===== config.mk =====
export PLATFORM = asap7
export DESIGN_NAME = shift_sequencer
export DESIGN_NICKNAME = d
export VERILOG_FILES = /design/src/rtl/shift_sequencer_pkg.sv /design/src/rtl/shift_sequencer_step.sv /design/src/rtl/shift_sequencer.sv
export SDC_FILE = /design/constraint.sdc
export NUM_CORES = 1
export LEC_CHECK = 0
export BUFFER_PORTS_ARGS = -buffer_cell BUFx4_ASAP7_75t_R
export CAP_MARGIN = 30
export CORE_MARGIN = 1
export CORE_UTILIZATION = 42
export CORNER = WC
export DETAILED_ROUTE_END_ITERATION = 8
export PLACE_DENSITY = 0.65
export SKIP_CTS_REPAIR_TIMING = 1
export SLEW_MARGIN = 15
export SYNTH_ARGS = -nofsm -noshare
export SYNTH_HDL_FRONTEND = slang
export SYNTH_SLANG_ARGS = --single-unit

===== constraint.sdc =====
# times in ps, capacitances in fF
create_clock -name clk -period 720 [get_ports clk]
set_clock_uncertainty 5 [all_clocks]
set_input_delay 72 -clock clk [delete_from_list [all_inputs] [get_ports clk]]
set_output_delay 72 -clock clk [all_outputs]
set_load 0.5 [all_outputs]

===== src/rtl/shift_sequencer_pkg.sv =====
// Shared operation and state encodings for the shift sequencer.
package shift_sequencer_pkg;

  typedef enum logic [2:0] {
    MODE_NOP   = 3'd0,
    MODE_LOAD  = 3'd1,
    MODE_CLEAR = 3'd2,
    MODE_SHL   = 3'd3,
    MODE_SHR   = 3'd4,
    MODE_ASR   = 3'd5,
    MODE_ROL   = 3'd6,
    MODE_ROR   = 3'd7
  } mode_t;

  typedef enum logic [1:0] {
    ST_IDLE  = 2'd0,
    ST_SHIFT = 2'd1,
    ST_DONE  = 2'd2
  } state_t;

endpackage


===== src/rtl/shift_sequencer_step.sv =====
// One single-bit shift/rotate step; non-shift modes pass q through.
module shift_step
  import shift_sequencer_pkg::*;
#(
  parameter int WIDTH = 8
) (
  input  mode_t             mode,
  input  logic [WIDTH-1:0]  q,
  input  logic              sin,
  output logic [WIDTH-1:0]  next_q,
  output logic              out_bit
);

  always_comb begin
    next_q  = q;
    out_bit = 1'b0;
    case (mode)
      MODE_SHL: begin next_q = {q[WIDTH-2:0], sin};        out_bit = q[WIDTH-1]; end
      MODE_SHR: begin next_q = {sin, q[WIDTH-1:1]};        out_bit = q[0];       end
      MODE_ASR: begin next_q = {q[WIDTH-1], q[WIDTH-1:1]}; out_bit = q[0];       end
      MODE_ROL: begin next_q = {q[WIDTH-2:0], q[WIDTH-1]}; out_bit = q[WIDTH-1]; end
      MODE_ROR: begin next_q = {q[0], q[WIDTH-1:1]};       out_bit = q[0];       end
      default:  ;
    endcase
  end

endmodule


===== src/rtl/shift_sequencer.sv =====
// Multi-mode register: load/clear in one cycle, shift/rotate one bit per clock,
// with a start/ready/busy/done handshake.
module shift_sequencer
  import shift_sequencer_pkg::*;
#(
  parameter int WIDTH = 8,
  parameter int CNT_W = $clog2(WIDTH + 1)
) (
  input  logic             clk,
  input  logic             reset,
  input  logic             start,
  input  logic [2:0]       mode,
  input  logic [CNT_W-1:0] amount,
  input  logic [WIDTH-1:0] d,
  input  logic             sin,
  output logic [WIDTH-1:0] q,
  output logic             sout,
  output logic             ready,
  output logic             busy,
  output logic             done
);

  state_t           state_q, state_d;
  mode_t            mode_q, mode_d;
  logic [CNT_W-1:0] cnt_q, cnt_d;
  logic [WIDTH-1:0] q_q, q_d;
  logic             sout_q, sout_d;

  mode_t            step_mode;
  logic [WIDTH-1:0] step_q;
  logic             step_out;

  // The first step happens on the accept edge, so IDLE steps with the live mode.
  assign step_mode = (state_q == ST_IDLE) ? mode_t'(mode) : mode_q;

  shift_step #(.WIDTH(WIDTH)) u_step (
    .mode    (step_mode),
    .q       (q_q),
    .sin     (sin),
    .next_q  (step_q),
    .out_bit (step_out)
  );

  always_comb begin
    state_d = state_q;
    mode_d  = mode_q;
    cnt_d   = cnt_q;
    q_d     = q_q;
    sout_d  = sout_q;
    case (state_q)
      ST_IDLE: begin
        if (start) begin
          mode_d  = mode_t'(mode);
          state_d = ST_DONE;
          case (mode_t'(mode))
            MODE_NOP:   ;
            MODE_LOAD:  q_d = d;
            MODE_CLEAR: q_d = '0;
            default: begin
              if (amount != '0) begin
                q_d    = step_q;
                sout_d = step_out;
                cnt_d  = amount - CNT_W'(1);
                if (amount != CNT_W'(1)) state_d = ST_SHIFT;
              end
            end
          endcase
        end
      end
      ST_SHIFT: begin
        q_d    = step_q;
        sout_d = step_out;
        cnt_d  = cnt_q - CNT_W'(1);
        if (cnt_q == CNT_W'(1)) state_d = ST_DONE;
      end
      ST_DONE:  state_d = ST_IDLE;
      default:  state_d = ST_IDLE;
    endcase
  end

  always_ff @(posedge clk) begin
    if (reset) begin
      state_q <= ST_IDLE;
      mode_q  <= MODE_NOP;
      cnt_q   <= '0;
      q_q     <= '0;
      sout_q  <= 1'b0;
    end else begin
      state_q <= state_d;
      mode_q  <= mode_d;
      cnt_q   <= cnt_d;
      q_q     <= q_d;
      sout_q  <= sout_d;
    end
  end

  assign q     = q_q;
  assign sout  = sout_q;
  assign ready = (state_q == ST_IDLE);
  assign busy  = (state_q == ST_SHIFT);
  assign done  = (state_q == ST_DONE);

endmodule


Yosys cells after proc, flatten, opt, wreduce, memory -nomap -nowiden

Index checks and enable logic that the tools add are counted.
W data, S select, Z words.

Output and inout bits: 12
Logic and storage cells: 56
Input port bits: 19
Flip-flop bits (word level): 18

Add/subtract/negate cells: 2
Equality and inequality tests: 17
Reductions and logical operators: 11
Multiplexer cells: 21

Operators by type and width:

| cell                  | count |
|---|---|
| $pmux W8 S5           | 1 |
| $pmux W8 S3           | 1 |
| $mux W8               | 2 |
| $pmux W8 S2           | 1 |
| $eq A3 B3 Y1 const B  | 4 |
| $mux W4               | 3 |
| $mux W2               | 5 |
| $ne A4 B1 Y1 const B  | 2 |
| $pmux W4 S2           | 1 |
| $reduce_and A4 Y1     | 2 |
| $sub A4 B1 Y4 const B | 2 |
| $eq A3 B2 Y1 const B  | 2 |
| $ne A2 B2 Y1 const B  | 3 |
| $reduce_or A3 Y1      | 2 |
| $eq A4 B1 Y1 const B  | 1 |
| $ne A2 B1 Y1 const B  | 2 |
| $pmux W1 S2           | 2 |
| $pmux W2 S2           | 1 |
| $reduce_and A2 Y1     | 2 |
| $reduce_bool A4 Y1    | 1 |
| $eq A3 B1 Y1 const B  | 1 |
| $logic_not A3 Y1      | 1 |
| $mux W1               | 3 |
| $mux W3               | 1 |
| other kinds (5)       | 5 |

Depth between registers and ports, before layout

Depth in word-level cells: 9
Gate-level depth with buffers: 10

By module

A second synthesis with hierarchy kept.

Cell total of the unflattened synthesis: 197
Area, all modules: 25.194 sq um

Modules (own cells, without submodules):

| module          | seq. area each (sq um) | area an instance (sq um) | cells each | times used |
|---|---|---|---|---|
| shift_sequencer | 5.249                  | 17.963                   | 136        | 1 |
| shift_step      | 0.000                  | 7.232                    | 61         | 1 |

Least setup slack after synthesis

OpenSTA, ideal clock, no wires.

Path type: register -> register
Start point: register state_q[1]
End point: register sout_q, in the netlist sout
Setup slack: 274.4 ps
Period minus slack after synthesis: 445.6 ps
Arrival time: 413.3 ps
Buffers on the path: 3
Stages on the path, launching flop included: 11
Cells stage by stage: DFFHQNx1 -> BUFx12f -> NAND2x2 -> INVx5 -> AND2x2 -> OA21x2 -> BUFx6f -> NOR2x2 -> AO221x1 -> OA211x2 -> BUFx3

Cells in the longest elaborated chain, start to end: 9
Elaborated cells on any way between the ends: 20
Classes of those cells: eq/ne (9); mux (6); reduce/logical (5)

RTL lines:

| item                                                           | line                       | source |
|---|---|---|
| start, declared                                                | shift_sequencer.sv:23      | `state_t state_q, state_d;` |
| start signal, assigned                                         | shift_sequencer.sv:89      | `state_q <= state_d;` |
| $logic_not A2 Y1 (*)                                           | n/a                        |  |
| via ready                                                      | shift_sequencer.sv:18      | `output logic ready,` |
| $mux W3                                                        | shift_sequencer.sv:34      | `assign step_mode = (state_q == ST_IDLE) ? mode_t'(mode) : mode_q;` |
| $eq A3 B3 Y1 or $eq A3 B2 Y1 (tied branches)                   | shift_sequencer_step.sv:17 | `case (mode)` |
| $reduce_or A3 Y1 (no line) or $reduce_or A2 Y1 (tied branches) | n/a                        |  |
| $pmux W1 S2                                                    | shift_sequencer_step.sv:17 |  |
| $mux W1                                                        | shift_sequencer.sv:60      | `if (amount != '0) begin` |
| $mux W1                                                        | shift_sequencer.sv:55      | `case (mode_t'(mode))` |
| $mux W1                                                        | shift_sequencer.sv:52      | `if (start) begin` |
| $pmux W1 S2                                                    | shift_sequencer.sv:50      | `case (state_q)` |
| end signal, assigned                                           | shift_sequencer.sv:93      | `sout_q <= sout_d;` |
| end, declared                                                  | shift_sequencer.sv:27      | `logic sout_q, sout_d;` |

Mark *: on every way through the listed nets, which the timed path passes. The rest lies on a longest branch. The select of a mux whose other input is x is not followed.
A chain may end at the register's enable or synchronous reset.

Worst setup path after layout

Start point: register state_q[1]
End point: register q_q[0], in the netlist q[0]

Cells in the longest elaborated chain, start to end: 8
Elaborated cells on any way between the ends: 18
Classes of those cells: eq/ne (9); mux (6); reduce/logical (3)

RTL lines:

| item                                         | line                                         | source |
|---|---|---|
| $logic_not A2 Y1                             | shift_sequencer.sv:34, shift_sequencer.sv:50 |  |
| $mux W3                                      | shift_sequencer.sv:34                        |  |
| $eq A3 B3 Y1 or $eq A3 B2 Y1 (tied branches) | shift_sequencer_step.sv:17                   |  |
| $pmux W8 S5                                  | shift_sequencer_step.sv:17                   |  |
| $mux W8                                      | shift_sequencer.sv:60                        |  |
| $pmux W8 S3                                  | shift_sequencer.sv:55                        |  |
| $mux W8                                      | shift_sequencer.sv:52                        |  |
| $pmux W8 S2                                  | shift_sequencer.sv:50                        |  |
| end signal, assigned                         | shift_sequencer.sv:92                        | `q_q <= q_d;` |
| end, declared                                | shift_sequencer.sv:26                        | `logic [WIDTH-1:0] q_q, q_d;` |

Several ways; a longest one is shown, not always the timed one. The select of a mux whose other input is x is not followed.

==> flow_metrics.tcl <==
set metrics [dict create \
    cts.sinks 18 \
    core_area_sq_um 45.93 \
    max_freq_mhz 1929 \
    wire_per_inst_um 1.685 \
    synth-seq-cells 18 \
    fp.dieH_um 8.883 \
    cp-end-kind "flip-flop" \
    finalInstanceArea_sq_um 23.68 \
    n_fill_cell 250 \
    worstMarginPinSlew_ps 258.1 \
    grt_pass1_vias 1409 \
    cts.clk_slew.worst_paths_ps 53 \
    r2r-start "state_q[1]$_SDFFE_PP0P_" \
    wl_m2_um 158 \
    grt_use_total_pct 6.269 \
    cts_inserted_buffers 3 \
    clock_latency_ps 68 \
    ctsRootBufferMaster "BUFx2" \
    wirelength_um 391 \
    setup-tns-final_ps 0 \
    syn_nets 177 \
    reg2reg_slack_ps 201 \
    whs_ps 34.73 \
    preCtsSetupSlack_ps 210.5 \
    grt_max_degree 17 \
    m3_length_um 190 \
    rows 25 \
    drv_slew 0 \
    leakagePower_nw 256.7 \
    reg2reg_to "q[0]$_SDFFE_PP0P_" \
    worstPathRequired_ps 760 \
    drc 0 \
    cts.htree.levels 1 \
    synth_area_per_cell_sq_um 0.1260 \
    layout.nets 202 \
    cp-endpoint "q[0]$_SDFFE_PP0P_" \
    drt-initial-drc-count 30 \
    cts_tree "done" \
    cp.arrival_ps 558 \
    dr.pass1.iters 4 \
    wl_m4_um 28 \
    hp-class "primary input to flip-flop" \
    grt_pass1_wl_um 633 \
    dp_hpwl_um 307.7 \
    drive_above_1_share_pct 34.07 \
    cts_max_path_buffers 2 \
    layout_commonest_cell "BUFx4" \
    die_w_um 8.883 \
    yosysUniqueCellTypes 31 \
    rsz0062_at_grt "no" \
    postSynthCellCount 158 \
    place_congestion 0.4900 \
    power_density_nw_per_um2 3394 \
    area_delta_synth_final_pct 18.97 \
    syn_area_sq_um 19.90 \
    num_io_pins 31 \
    place_area_sq_um 23.34 \
    layout_common_cells "BUFx4, INVx1, DFFHQNx1, AO21x1" \
    ir_drop_v 0.0006788 \
    ys_warn_count 1 \
    max_slew_margin_pct 19.34 \
    ys_seq_area_share_pct 26.37 \
    crit_path_start_kind "flip-flop" \
    hold_viol 0 \
    insertedDiodeCount 0 \
    die-area_sq_um 78.91 \
    finalSetupViolations 0 \
    startpoint "state_q[1]$_SDFFE_PP0P_" \
    period_share_pct 72.02 \
    holdPathStages 2 \
    via_per_inst 6.664 \
    status "finished, final reports clean" \
    detail-route-antenna-nets 0 \
    cp_max_fo 16 \
    io_buffers 30 \
    start_util_pct 43.33 \
    drv_cap 0 \
    critical_path_class "flip-flop to flip-flop" \
    overflow 0 \
    setup_slack_ps 201.5 \
    ff2ff_path_depth 5 \
    fin_crit_ps 518.5 \
    num_vias 1546 \
    final_core_utilization_pct 51.56 \
]
-- report_power, final --
part / internal [mW] / switching, mW
Combinational: 0.0188 / 0.0164
Clock: 0.00532 / 0.00750
Sequential: 0.0281 / 0.00401
-- worst min-delay path by stage --
stage	from	endpoint	slack, ps
finish	reset	q[0]$_SDFFE_PP0P_	35
global route	reset	q[0]$_SDFFE_PP0P_	31
CTS	reset	q[0]$_SDFFE_PP0P_	33
detailed placement	q[7]$_SDFFE_PP0P_	q[7]$_SDFFE_PP0P_	97
global placement	q[7]$_SDFFE_PP0P_	q[7]$_SDFFE_PP0P_	97
floorplan	reset	cnt_q[3]$_SDFFE_PP0P_	82
-- metrics by stage --
step	std cells	total power [mW]
3_3_place_gp	228	0.06814
4_1_cts	232	0.08084
2_1_floorplan	158	0.06136
5_1_grt	232	0.08337
3_5_place_dp	228	0.06857
6_report	232	0.08037
-- flip-flops by register name (all words and copies together), names as in the netlist --
name and flops:
q 8, sout 1, mode_q 3, state_q 2, cnt_q 4
-- synthesized netlist by cell type (all sizes together) --
library cell | instances | share of area (%)
INV | 22 | 5.1
DFFHQN | 18 | 26
AO21 | 17 | 7.5
AO221 | 10 | 7.3
AOI21 | 10 | 5.9
BUF | 10 | 5.4
AOI221 | 9 | 9.2
OA211 | 8 | 4.7
AND3 | 7 | 3.1
NAND2 | 7 | 3.4
AND2 | 6 | 2.6
OR3 | 6 | 2.6
NOR2 | 5 | 2.5
OA21 | 5 | 2.6
AND4 | 4 | 2.1
OAI21 | 3 | 1.8
NAND3 | 2 | 1.6
OR4 | 2 | 1.0
XOR2 | 2 | 1.6
AOI211 | 1 | 0.88
OA22 | 1 | 0.73
OAI22 | 1 | 0.73
OR2 | 1 | 0.44
XNOR2 | 1 | 0.81
-- kinds of logic (layout without fill, tap and decap cells) --
family          count (synthesis)  after routing  share of synthesized area [%]
compound gates                 65             65                          41.32
xor+xnor                        3              3                          2.418
buf+inv                        32             56                          10.55
flops                          18             18                          26.37
simple gates                   40             40                          19.34
-- cell type report --
type | instances | area [sq um] | area share (%)
Clock buffer | 4 | 0.3353 | 1.416
Inverter | 22 | 1.021 | 4.310
Multi-Input combinational cell | 108 | 12.55 | 53.02
Sequential cell | 18 | 5.249 | 22.17
Tap cell | 50 | 1.458 | 6.158
Timing Repair Buffer | 30 | 3.062 | 12.93
-- worst max-delay path, stage by stage, from the launching register on --
cell and delay [ps]:
DFFHQNx1 144, NAND2x2 52, OR3x1 68, OAI21x1 128, AOI221x1 68, AOI211x1 29
-- per-layer routing --
metal  GRT usage [%]  vias up  share of wire [%]
M3             12.29       77                 49
M2             14.13      819                 40
M1                 -      630                  -
M5             2.270        0                3.8
M7                 0        -                  0
M4             1.744       20                7.2
M6                 0        0                  0
(Power assumes the default switching activity.)
